$ cat src/rtl/mul_result_stage.sv
// mul_result_stage: formats the 128-bit signed multiplier product into a
// 64-bit writeback value and buffers it in a 2-entry valid/ready FIFO.
//
// Ports:
//   clk, reset            rising-edge clock, asynchronous active-high reset
//   in_valid/in_ready     upstream handshake (push when both high)
//   in_product            128-bit signed product
//   in_op                 00 MUL, 01 MULH, 10 MULW, 11 MULSAT
//   in_rd                 destination tag, passed through
//   out_valid/out_ready   downstream handshake (pop when both high)
//   out_result            formatted 64-bit result of the head entry
//   out_rd                tag of the head entry
//   out_ovf               product does not fit in signed 64 bits
//   out_zero              out_result == 0
// All outputs are registered; out_* read zero while out_valid is low.
module mul_result_stage #(
    parameter int unsigned TAG_W = 5
) (
    input  logic             clk,
    input  logic             reset,
    input  logic             in_valid,
    output logic             in_ready,
    input  logic [127:0]     in_product,
    input  logic [1:0]       in_op,
    input  logic [TAG_W-1:0] in_rd,
    output logic             out_valid,
    input  logic             out_ready,
    output logic [63:0]      out_result,
    output logic [TAG_W-1:0] out_rd,
    output logic             out_ovf,
    output logic             out_zero
);

    localparam int unsigned DATA_W = 64;
    localparam int unsigned CNT_W  = 2;
    localparam logic [DATA_W-1:0] SAT_POS = {1'b0, {(DATA_W-1){1'b1}}};
    localparam logic [DATA_W-1:0] SAT_NEG = {1'b1, {(DATA_W-1){1'b0}}};

    // Storage and pointers
    logic [1:0][DATA_W-1:0] mem_result, mem_result_n;
    logic [1:0][TAG_W-1:0]  mem_rd, mem_rd_n;
    logic [1:0]             mem_ovf, mem_ovf_n;
    logic [1:0]             mem_zero, mem_zero_n;
    logic                   wptr, wptr_n;
    logic                   rptr, rptr_n;
    logic [CNT_W-1:0]       count, count_n;

    // Formatting of the incoming product
    logic              fmt_ovf;
    logic [DATA_W-1:0] fmt_result;
    logic              fmt_zero;

    logic push, pop;

    // Next-head output values
    logic [DATA_W-1:0] head_result_n;
    logic [TAG_W-1:0]  head_rd_n;
    logic              head_ovf_n;
    logic              head_zero_n;

    assign push = in_valid & in_ready;
    assign pop  = out_valid & out_ready;

    // Format the product at push time; ovf holds for every op
    always_comb begin
        fmt_ovf    = ~((&in_product[127:63]) | ~(|in_product[127:63]));
        fmt_result = in_product[63:0];
        unique case (in_op)
            2'b00: fmt_result = in_product[63:0];
            2'b01: fmt_result = in_product[127:64];
            2'b10: fmt_result = {{32{in_product[31]}}, in_product[31:0]};
            2'b11: begin
                if (!fmt_ovf) begin
                    fmt_result = in_product[63:0];
                end else if (in_product[127]) begin
                    fmt_result = SAT_NEG;
                end else begin
                    fmt_result = SAT_POS;
                end
            end
            default: fmt_result = in_product[63:0];
        endcase
        fmt_zero = (fmt_result == '0);
    end

    // FIFO next state and the head entry that will be visible after the edge
    always_comb begin
        mem_result_n = mem_result;
        mem_rd_n     = mem_rd;
        mem_ovf_n    = mem_ovf;
        mem_zero_n   = mem_zero;
        wptr_n       = wptr;
        rptr_n       = rptr;
        count_n      = count + CNT_W'(push) - CNT_W'(pop);

        if (push) begin
            mem_result_n[wptr] = fmt_result;
            mem_rd_n[wptr]     = in_rd;
            mem_ovf_n[wptr]    = fmt_ovf;
            mem_zero_n[wptr]   = fmt_zero;
            wptr_n             = ~wptr;
        end
        if (pop) begin
            rptr_n = ~rptr;
        end

        head_result_n = '0;
        head_rd_n     = '0;
        head_ovf_n    = 1'b0;
        head_zero_n   = 1'b0;
        if (count_n != '0) begin
            head_result_n = mem_result_n[rptr_n];
            head_rd_n     = mem_rd_n[rptr_n];
            head_ovf_n    = mem_ovf_n[rptr_n];
            head_zero_n   = mem_zero_n[rptr_n];
        end
    end

    // State and registered outputs
    always_ff @(posedge clk or posedge reset) begin
        if (reset) begin
            mem_result <= '0;
            mem_rd     <= '0;
            mem_ovf    <= '0;
            mem_zero   <= '0;
            wptr       <= 1'b0;
            rptr       <= 1'b0;
            count      <= '0;
            in_ready   <= 1'b0;
            out_valid  <= 1'b0;
            out_result <= '0;
            out_rd     <= '0;
            out_ovf    <= 1'b0;
            out_zero   <= 1'b0;
        end else begin
            mem_result <= mem_result_n;
            mem_rd     <= mem_rd_n;
            mem_ovf    <= mem_ovf_n;
            mem_zero   <= mem_zero_n;
            wptr       <= wptr_n;
            rptr       <= rptr_n;
            count      <= count_n;
            in_ready   <= (count_n != CNT_W'(2));
            out_valid  <= (count_n != '0);
            out_result <= head_result_n;
            out_rd     <= head_rd_n;
            out_ovf    <= head_ovf_n;
            out_zero   <= head_zero_n;
        end
    end

endmodule
$ cat config.mk
export PLATFORM = ihp-sg13g2
export DESIGN_NAME = mul_result_stage
export DESIGN_NICKNAME = d
export VERILOG_FILES = /design/src/rtl/mul_result_stage.sv
export SDC_FILE = /design/constraint.sdc
export NUM_CORES = 1
export LEC_CHECK = 0
export ABC_AREA = 1
export BUFFER_PORTS_ARGS = -buffer_cell sg13g2_buf_4
export CORE_MARGIN = 20
export CORE_UTILIZATION = 61
export DETAILED_ROUTE_END_ITERATION = 8
export PLACE_DENSITY = 0.83
export SYNTH_ARGS = -nofsm -noshare
export SYNTH_HDL_FRONTEND = slang
export SYNTH_SLANG_ARGS = --single-unit
$ cat constraint.sdc
create_clock -name clk -period 8.28 [get_ports clk]
set_clock_uncertainty 0.1 [all_clocks]
set_input_delay 0 -clock clk [delete_from_list [all_inputs] [get_ports clk]]
set_output_delay 0 -clock clk [all_outputs]
set_load 0.005 [all_outputs]
==> out/metrics.csv, run 1 <==
metric;value;unit
outcome;finished, final reports clean;
nWellTaps;0;
drt-metal2-wl;26570;um
pin_count;212;
grt_start_max_net_pins;9;
post_synth_num_cell_types;27;
rr_endpoint;out_result[44]$_DFF_PP0_;
place_worst_setup_slack;5.739;ns
vias_in_the_first_global_route;10460;
path_clk_slew;0.03;ns
post_route_core_utilization;82.66;%
clock.fmax;0.3731;GHz
drt_iter0_drc;733;
syn2layout_area_growth;31.95;%
yosys_register_bits;219;
clock_root_buffer;sg13g2_buf_8;
rrSetupSlack;5.86;ns
total_vias_in_the_final_route;10210;
power_per_cell_area;156.3;mW/mm^2
die_width;225.8;um
holdCritPathClass;input port to flip-flop;
slew-limit-headroom;82.66;%
worst_hold_path.endpoint;count[1]$_DFF_PP0_;
finalWirelength;50250;um
metal3_wirelength;20340;um
netlist.area_leader.share;50.95;%
wl_metal4;3316;um
routed_via_density;6.314;
dieArea;0.05099;sq mm
crit_share_post_route;32.37;%
critPathMaxFanout;8;
synth.area.top_cells;sg13g2_dfrbpq_1 (51%), sg13g2_mux2_1 (12%), sg13g2_nand2_1 (9.9%), sg13g2_nand2_2 (9.3%), sg13g2_nor2_2 (4.0%);
clock_path_buffers;3;
ant_nets;0;
start_util;62.65;%
cts_tree;built;
drt_pre_antenna_iters;4;
ctsResizeCount;0;
clock_sink_count;219;
reg2reg_depth;11;
fanout_violations;0;
core;0.03362;sq mm
grt_overflow_total;0;
totalNegativeSetupSlack;0;ns
layout_min_cycle_time;2.680;ns
die_y;225.8;um
synth.yosys.seq_area_share;50.95;%
place.port_buffers;211;
cp_data_required_time;8.36;ns
post_drt_wl_per_cell;31.07;um
detailed_place_hpwl;37330;um
finish.net_count;1757;
finalHoldViolations;0;
syn-num-nets;1321;
worst-slew-pin-transition;0.4347;ns
gp_congestion;0.5477;
antenna_cells;0;
timing_max_transition_violations_final;0;
worst-endpoint-arrival;2.76;ns
antenna_violations_before_repair;0;
yosys_warnings;1;
syn_avg_cell_area;17.82;sq um
unrepaired_setup_endpoints_after_global_routing;no;
startpoint_of_the_tightest_hold_check_path;out_ready;
drive_gt1_share;31.73;%
worst_skew_pair_latency;0.31;ns
max-vdd-ir-drop;4.908;mV
setup_viol_count_final;0;
post_route_drc_violation_count;0;
htree_levels;2;
synth.cell_area;0.02106;sq mm
grt_first_pass_wirelength;76330;um
maxCapViolCount;0;
timing.hold.worst_path_depth;5;
crit-reg2reg-launch;in_ready$_DFF_PP0_;
ws_path_type;input port to flip-flop;
groute.usage.overall;12.84;%
post-synth-top-area-cell;sg13g2_dfrbpq_1;
post-route-worst-setup-slack;5.600;ns
std_cell_rows;48;
endpoint_kind;flip-flop;
syn_inst;1182;
tritoncts.num_buffers;33;
crit_path_start_kind;input port;
static_leak;648.4;nW
[report_power, final]
| group | switching (mW) | internal [mW] |
|---|---|---|
| registers | 0.0955 | 2.14 |
| logic | 0.647 | 0.617 |
| clock network | 0.297 | 0.550 |
[Yosys cell counts (all sizes together)]
| cell type | instances |
|---|---|
| nand4 | 5 |
| nor3 | 2 |
| dfrbpq | 219 |
| mux2 | 138 |
| inv | 10 |
| nand2 | 466 |
| o21ai | 2 |
| nand3 | 8 |
| nor2 | 101 |
| xor2 | 1 |
| and2 | 4 |
| a22oi | 32 |
| xnor2 | 5 |
| nor2b | 5 |
| nand2b | 4 |
| buf | 76 |
| a21oi | 73 |
| a221oi | 31 |
[cell usage in the layout (no fill, tap or decap)]
cell / n
sg13g2_nand2_1: 286
sg13g2_dfrbpq_1: 219
sg13g2_buf_4: 211
sg13g2_nand2_2: 180
sg13g2_buf_1: 139
sg13g2_mux2_1: 138
sg13g2_dlygate4sd3_1: 127
sg13g2_nor2_2: 77
sg13g2_a21oi_1: 73
sg13g2_a22oi_1: 32
sg13g2_a221oi_1: 31
sg13g2_buf_16: 29
sg13g2_nor2_1: 24
sg13g2_nand3_1: 8
sg13g2_inv_1: 7
sg13g2_nand4_1: 5
sg13g2_xnor2_1: 5
sg13g2_buf_8: 5
sg13g2_nor2b_2: 4
sg13g2_and2_1: 4
sg13g2_inv_2: 3
sg13g2_nand2b_2: 2
sg13g2_nand2b_1: 2
sg13g2_nor3_2: 2
sg13g2_o21ai_1: 2
sg13g2_nor2b_1: 1
sg13g2_xor2_1: 1
[stage by stage]
stage,instances,area [sq um],power [mW],hold slack [ns]
after CTS,1617,27790,4.342,0.0004181
final,1617,27790,4.344,0.01553
after global placement,1456,24280,3.406,0.1135
after detailed placement,1456,24280,3.441,0.1154
after global routing,1617,27790,4.528,0.007120
after floorplan,1182,21060,2.963,0.04173
[worst max path at each step]
stage	start	end	slack, ns	cells past startpoint
finish	in_op[0]	out_zero$_DFF_PP0_	5.60	19
global route	in_product[97]	out_zero$_DFF_PP0_	5.42	21
CTS	in_product[97]	out_zero$_DFF_PP0_	5.65	23
detailed placement	in_product[106]	out_zero$_DFF_PP0_	5.74	20
global placement	in_product[106]	out_zero$_DFF_PP0_	5.82	20
floorplan	reset	count[0]$_DFF_PP0_	4.26	1
[critical path: stages]
cell and delay [ns]:
sg13g2_dlygate4sd3_1 0.39, sg13g2_buf_4 0.10, sg13g2_inv_2 0.10, sg13g2_nor2_1 0.17, sg13g2_buf_1 0.23, sg13g2_buf_1 0.22
sg13g2_buf_1 0.18, sg13g2_a22oi_1 0.12, sg13g2_dlygate4sd3_1 0.41, sg13g2_nand2_2 0.08, sg13g2_nor2_2 0.06, sg13g2_nand2_1 0.09
sg13g2_nor2_2 0.10, sg13g2_nand2_2 0.08, sg13g2_nor2_2 0.08, sg13g2_nand3_1 0.15, sg13g2_nand3_1 0.10, sg13g2_nand2_2 0.06
sg13g2_nor2b_2 0.04
[area by class of cell]
type	instances	area [sq um]
sequential	219	10730
multi-input combinational	877	9420
timing repair buffer	477	6145
fill	1133	5830
clock buffer	34	1433
inverter	10	59.88
[cell families (layout without fill, tap and decap cells)]
kind of cell              count (synthesis)  in the layout  synth area share, %
muxes                                   138            138                11.89
DFF                                     219            219                50.95
buffers and inverters                    86            521                4.325
xor gates and xnor gates                  6              6               0.4136
AOI/OAI and AO/OA                       138            138                7.016
and+or+nand+nor                         595            595                25.41
[routing by layer]
metal / global-route usage [%] / share of wire (%)
Metal2: 33.42 / 53
Metal5: 0 / 0.044
Metal4: 1.640 / 6.6
Metal3: 18.20 / 40
[flip-flops by register name, summed over array words and instances (netlist names)]
| register | flops |
|---|---|
| out_zero | 1 |
| out_valid | 1 |
| mem_rd | 10 |
| wptr | 1 |
| out_rd | 5 |
| in_ready | 1 |
| out_ovf | 1 |
| mem_ovf | 2 |
| rptr | 1 |
| mem_result | 128 |
| mem_zero | 2 |
| count | 2 |
| out_result | 64 |
[repair_timing]
action                    in CTS  in global routing
hold endpoints to repair     135                  0
hold buffers                 127                  0
setup buffers                  0                  0
Note: power is estimated with default switching activity, not from simulation.
==> run 2, diff against run 1 <==
--- a/config.mk
+++ b/config.mk
@@ -8,9 +8,9 @@
 export ABC_AREA = 1
 export BUFFER_PORTS_ARGS = -buffer_cell sg13g2_buf_4
 export CORE_MARGIN = 20
-export CORE_UTILIZATION = 61
+export CORE_UTILIZATION = 57
 export DETAILED_ROUTE_END_ITERATION = 8
-export PLACE_DENSITY = 0.83
+export PLACE_DENSITY = 0.78
 export SYNTH_ARGS = -nofsm -noshare
 export SYNTH_HDL_FRONTEND = slang
 export SYNTH_SLANG_ARGS = --single-unit
==> constraint.sdc (replaced) <==
create_clock -name clk -period 2.8 [get_ports clk]
set_clock_uncertainty 0.1 [all_clocks]
set_input_delay 0 -clock clk [delete_from_list [all_inputs] [get_ports clk]]
set_output_delay 0 -clock clk [all_outputs]
set_load 0.005 [all_outputs]
==> run 2 against run 1 <==
Compared with the run above:
- register-to-register slack got worse by 5.0 ns
- first-iteration DRC count fell by 26%
- via count fell by 2.4%
- largest cell class unchanged
==> out/metrics.csv, run 2 (synthesized netlist as in run 1, its figures left out) <==
metric;value;unit
grt_overflow_total;0;
max_ffs_per_register;128;
clock_sink_count;219;
finish.net_count;1765;
grt_first_pass_wirelength;76550;um
slew-limit-headroom;81.21;%
post_layout_nonfiller_instances;1625;
critPathMaxFanout;8;
ant_nets;0;
layout_top_registers;mem_result: 128 flops, out_result: 64 flops, mem_rd: 10 flops;
crit_path_cell_trace;dlygate4sd3_1 > buf_4 > nand4_1 > nor2_1 > and2_1 > nand2_2 > nand3_1 > buf_2 > buf_2 > nand2_2 > nand2_1 > nand2_2 > nor2_2 > nand2_2 > nor2_2 > nand2_2 > nor2_2 > nand3_1 > nand3_1 > nand2_2 > nor2b_2;
tritoncts.num_buffers;33;
path_clk_slew;0.03;ns
antenna_violations_before_repair;0;
setup_viol_count_final;0;
drive_gt1_share;32.62;%
drt_iter0_drc;545;
total_vias_in_the_final_route;9961;
htree_levels;2;
clock_path_buffers;3;
drt_pre_antenna_iters;5;
layout_common_cells;sg13g2_nand2_1 (286), sg13g2_dfrbpq_1 (219), sg13g2_buf_4 (212);
maxCapViolCount;0;
layout_min_cycle_time;2.451;ns
crit_path_start_kind;input port;
totalNegativeSetupSlack;0;ns
post-route-worst-setup-slack;0.3489;ns
die_width;232.2;um
power_per_cell_area;465.6;mW/mm^2
cp_data_required_time;2.88;ns
critPathSlowestCell;sg13g2_dlygate4sd3_1;
start_util;58.04;%
max-vdd-ir-drop;8.593;mV
dieArea;0.05392;sq mm
post-cts-setup-buffers;0;
core;0.03629;sq mm
clock_root_buffer;sg13g2_buf_8;
static_leak;795.1;nW
die_y;232.2;um
syn2layout_area_growth;32.32;%
vias_in_the_first_global_route;10390;
worst_skew_pair_latency;0.30;ns
crit_share_post_route;87.54;%
cts_tree;built;
fanout_violations;0;
holdCritPathClass;input port to flip-flop;
pin_count;212;
detailed_place_hpwl;37910;um
grt_start_max_net_pins;9;
antenna_cells;0;
cell_repeated_most_along_the_worst_path;sg13g2_nand2_2;
cpPeakStageDelay;0.35;ns
post_route_core_utilization;76.79;%
fillerInstances;1413;
finalHoldViolations;0;
ws_path_type;input port to flip-flop;
worst-endpoint-arrival;2.53;ns
groute.usage.overall;12.12;%
routed_via_density;6.130;
worst_hold_slack;0.01608;ns
post_route_drc_violation_count;0;
place_worst_setup_slack;0.4757;ns
final_common_cell;sg13g2_nand2_1;
place.port_buffers;211;
std_cell_rows;50;
endpoint_kind;flip-flop;
finalWirelength;50100;um
clock.fmax;0.4080;GHz
post_drt_wl_per_cell;30.83;um
timing_max_transition_violations_final;0;
gp_congestion;0.5806;
outcome;finished, final reports clean;
register_with_the_most_flip_flops;mem_result;
nWellTaps;0;
worst-slew-pin-transition;0.4712;ns
placed_cells_incl_taps;1469;
unrepaired_setup_endpoints_after_global_routing;no;
-- run 2: worst max-delay path: cells and delay by family --
| kind | cells | cell delay, ns |
|---|---|---|
| buffers and inverters | 4 | 0.83 |
| AND/OR/NAND/NOR | 17 | 1.70 |
-- run 2: metal layers --
metal	global-route usage [%]	wire [um]	vias to the layer above
Metal5	0	70	-
Metal1	-	-	4997
Metal4	0.3952	1944	6
Metal2	30.56	26140	4668
Metal3	18.84	21950	290
-- run 2: layout make-up --
| type | instances | area, sq um | area share (%) |
|---|---|---|---|
| multi-input cells | 877 | 9420 | 33.81 |
| flip-flops and latches | 219 | 10730 | 38.50 |
| repair buffers | 485 | 6222 | 22.33 |
| clock buffers | 34 | 1433 | 5.144 |
| inverters | 10 | 61.69 | 0.2214 |
-- run 2: final timing paths --
check,slack [ns],startpoint,end,cells after the start
worst max-delay path,0.35,in_product[99],out_zero$_DFF_PP0_,21
worst min register to register,0.21,mem_ovf[0]$_DFF_PP0_,mem_ovf[0]$_DFF_PP0_,2
worst min-delay path,0.02,in_product[123],mem_result[59]$_DFF_PP0_,4
max in group asynchronous,1.42,reset,out_result[38]$_DFF_PP0_,7
worst max register to register,0.83,in_ready$_DFF_PP0_,out_result[47]$_DFF_PP0_,7
min in group asynchronous,0.23,reset,mem_result[57]$_DFF_PP0_,3
-- run 2: through the flow --
step / instance area [sq um] / power [mW]
2_1_floorplan: 21060 / 8.724
3_3_place_gp: 24440 / 10.24
3_5_place_dp: 24440 / 10.30
4_1_cts: 27870 / 12.97
5_1_grt: 27870 / 13.53
6_report: 27870 / 12.98
-- run 2: what timing repair did --
| action | 4_1_cts | 5_1_grt |
|---|---|---|
| endpoints found under the setup margin | 0 | 0 |
| gates resized for setup | 0 | 0 |
| hold buffers | 122 | 0 |
| endpoints found under the hold margin | 134 | 0 |
-- run 2: power by group --
part           switching [mW]  total, mW  internal (mW)
registers               0.292       6.61           6.32
logic                    1.97       3.86           1.89
clock network           0.881       2.51           1.63
==> run 3, diff against run 2 <==
--- a/config.mk
+++ b/config.mk
@@ -6,7 +6,7 @@
 export NUM_CORES = 1
 export LEC_CHECK = 0
 export ABC_AREA = 1
-export BUFFER_PORTS_ARGS = -buffer_cell sg13g2_buf_4
+export BUFFER_PORTS_ARGS = -buffer_cell sg13g2_buf_2
 export CORE_MARGIN = 20
 export CORE_UTILIZATION = 57
 export DETAILED_ROUTE_END_ITERATION = 8
==> run 3 against run 2 <==
Compared with the run above:
- hold slack lost 0.0051 ns
- routed wire length down 0.60%
- count of clock-buffer cells in the layout stayed put
- sequential cell count is the same
- critical endpoint is now out_result[1]$_DFF_PP0_
- highest routed layer unchanged
- final area down 4.1%
- fmax is 1.1% lower
- die area did not move
==> out/metrics.csv, run 3 (synthesized netlist as in run 1, its figures left out) <==
metric;value;unit
outcome;finished, final reports clean;
nWellTaps;0;
grt_start_max_net_pins;9;
finalWirelength;49800;um
grt_first_pass_wirelength;75060;um
p_int;9.605;mW
worst-slew-pin-transition;0.4919;ns
detailed_place_hpwl;36950;um
path_clk_slew;0.03;ns
p_switching;3.084;mW
critPathMaxFanout;8;
vias_in_the_first_global_route;10320;
power_frac_comb;28.5;%
ant_nets;0;
finalHoldViolations;0;
routed_via_density;6.163;
clock_sink_count;219;
grt_util_metal4;0.4356;%
placed_cells_incl_taps;1468;
cp_data_required_time;2.87;ns
start_util;58.04;%
metal2_track_usage_gr;29.96;%
layout_common_cells;sg13g2_nand2_1 (286), sg13g2_dfrbpq_1 (219), sg13g2_buf_2 (219);
post_route_drc_violation_count;0;
post_layout_nonfiller_instances;1628;
max-vdd-ir-drop;26.29;mV
seq_power_share;51.8;%
slew-limit-headroom;80.38;%
rrSetupSlack;0.78;ns
post_drt_wl_per_cell;30.59;um
antenna_cells;0;
crit_path_start_kind;input port;
worst_skew_pair_latency;0.30;ns
p_clk_share;19.8;%
register_with_the_most_flip_flops;mem_result;
antenna_violations_before_repair;0;
htree_levels;2;
holdCritPathClass;input port to flip-flop;
dieArea;0.05392;sq mm
crit_share_post_route;88.53;%
groute.layer.metal3.usage;18.69;%
clock.fmax;0.4034;GHz
die_y;232.2;um
clock_path_buffers;3;
drive_gt1_share;32.13;%
static_leak;828.6;nW
finish.net_count;1768;
fillerInstances;1507;
core;0.03629;sq mm
syn2layout_area_growth;26.94;%
post-cts-setup-buffers;0;
maxCapViolCount;0;
ws_path_type;input port to flip-flop;
drt_iter0_drc;644;
final_common_cell;sg13g2_nand2_1;
tritoncts.num_buffers;33;
unrepaired_setup_endpoints_after_global_routing;no;
drt_pre_antenna_iters;4;
timing_max_transition_violations_final;0;
clock_root_buffer;sg13g2_buf_8;
cts_tree;built;
switching_share;24.30;%
layout_top_registers;mem_result: 128 flops, out_result: 64 flops, mem_rd: 10 flops;
endpoint_kind;flip-flop;
power_per_cell_area;474.7;mW/mm^2
std_cell_rows;50;
max_ffs_per_register;128;
grt_overflow_total;0;
total_area_of_multi_input_combinational_cells;0.009420;sq mm
place.port_buffers;211;
setup_viol_count_final;0;
grt_busiest_layer;Metal2;
totalNegativeSetupSlack;0;ns
layout_min_cycle_time;2.479;ns
final-seq-area;0.01073;sq mm
die_width;232.2;um
groute.usage.overall;11.95;%
total_vias_in_the_final_route;10030;
pin_count;212;
worst-endpoint-arrival;2.55;ns
fanout_violations;0;
gp_congestion;0.5839;
run 3: cell count changes in the layout (fill, tap and decap cells not counted), sizes merged:
| cell | delta |
|---|---|
| dlygate4sd3 | +4 |
| buf | -1 |
run 3: metal layers:
layer   routed length [um]  part of all wire [%]
Metal4                2457                   4.9
Metal3               22050                    44
Metal2               25270                    51
Metal5                  31                 0.062
run 3: timing repair:
| item | CTS | global route |
|---|---|---|
| hold buffers | 126 | 0 |
| gates resized for setup | 0 | 0 |
| endpoints found under the hold margin | 139 | 0 |
run 3: area by class of cell:
type / instances / share of cell area, %
clock buffer: 34 / 5.362
inverter: 10 / 0.2308
multi-input combinational: 877 / 35.24
sequential: 219 / 40.13
timing repair buffer: 488 / 19.04
run 3: path summary, 6_finish.rpt:
| path | cells past startpoint | startpoint | endpoint |
|---|---|---|---|
| worst max-delay path | 19 | in_product[107] | out_result[1]$_DFF_PP0_ |
| min in group asynchronous | 3 | reset | out_result[57]$_DFF_PP0_ |
| worst min register to register | 2 | mem_ovf[1]$_DFF_PP0_ | mem_ovf[1]$_DFF_PP0_ |
| max in group asynchronous | 7 | reset | mem_result[63]$_DFF_PP0_ |
| worst max register to register | 7 | in_ready$_DFF_PP0_ | out_result[6]$_DFF_PP0_ |
| worst min-delay path | 4 | out_ready | count[0]$_DFF_PP0_ |
run 3: critical path, stage by stage:
cell	delay, ns
sg13g2_dlygate4sd3_1	0.37
sg13g2_buf_2	0.10
sg13g2_nor2_1	0.06
sg13g2_nand2_1	0.07
sg13g2_nor2_2	0.10
sg13g2_nand2_1	0.12
sg13g2_nor2_2	0.08
sg13g2_nand2_2	0.06
sg13g2_nand2_1	0.20
sg13g2_buf_1	0.23
sg13g2_buf_1	0.18
sg13g2_nand2_1	0.09
sg13g2_nand2_2	0.05
sg13g2_nand2_2	0.05
sg13g2_nand2_2	0.05
sg13g2_dlygate4sd3_1	0.40
sg13g2_mux2_1	0.13
sg13g2_nand2_1	0.09
sg13g2_a21oi_1	0.11
run 3: through the flow:
step                      setup WS, ns  cell area [sq um]  hold WS (ns)  util (%)  total power, mW
after global routing            0.1969              26730       0.02157     73.67            13.27
after CTS                       0.4653              26730     0.0007142     73.67            12.70
final                           0.3211              26730       0.01098     73.67            12.69
after floorplan                 0.6122              21060       0.04173         -            8.724
after global placement          0.5238              23240        0.1180     64.05            9.961
after detailed placement        0.4643              23240        0.1203     64.05            10.01
run 3: power by group through the flow:
stage	Sequential (mW)	Clock [mW]	Combinational, mW
CTS	6.57	2.51	3.62
floorplan	6.56	0	2.16
detailed placement	6.60	0	3.42
global placement	6.57	0	3.40
global route	6.64	2.62	4.00
finish	6.57	2.51	3.61
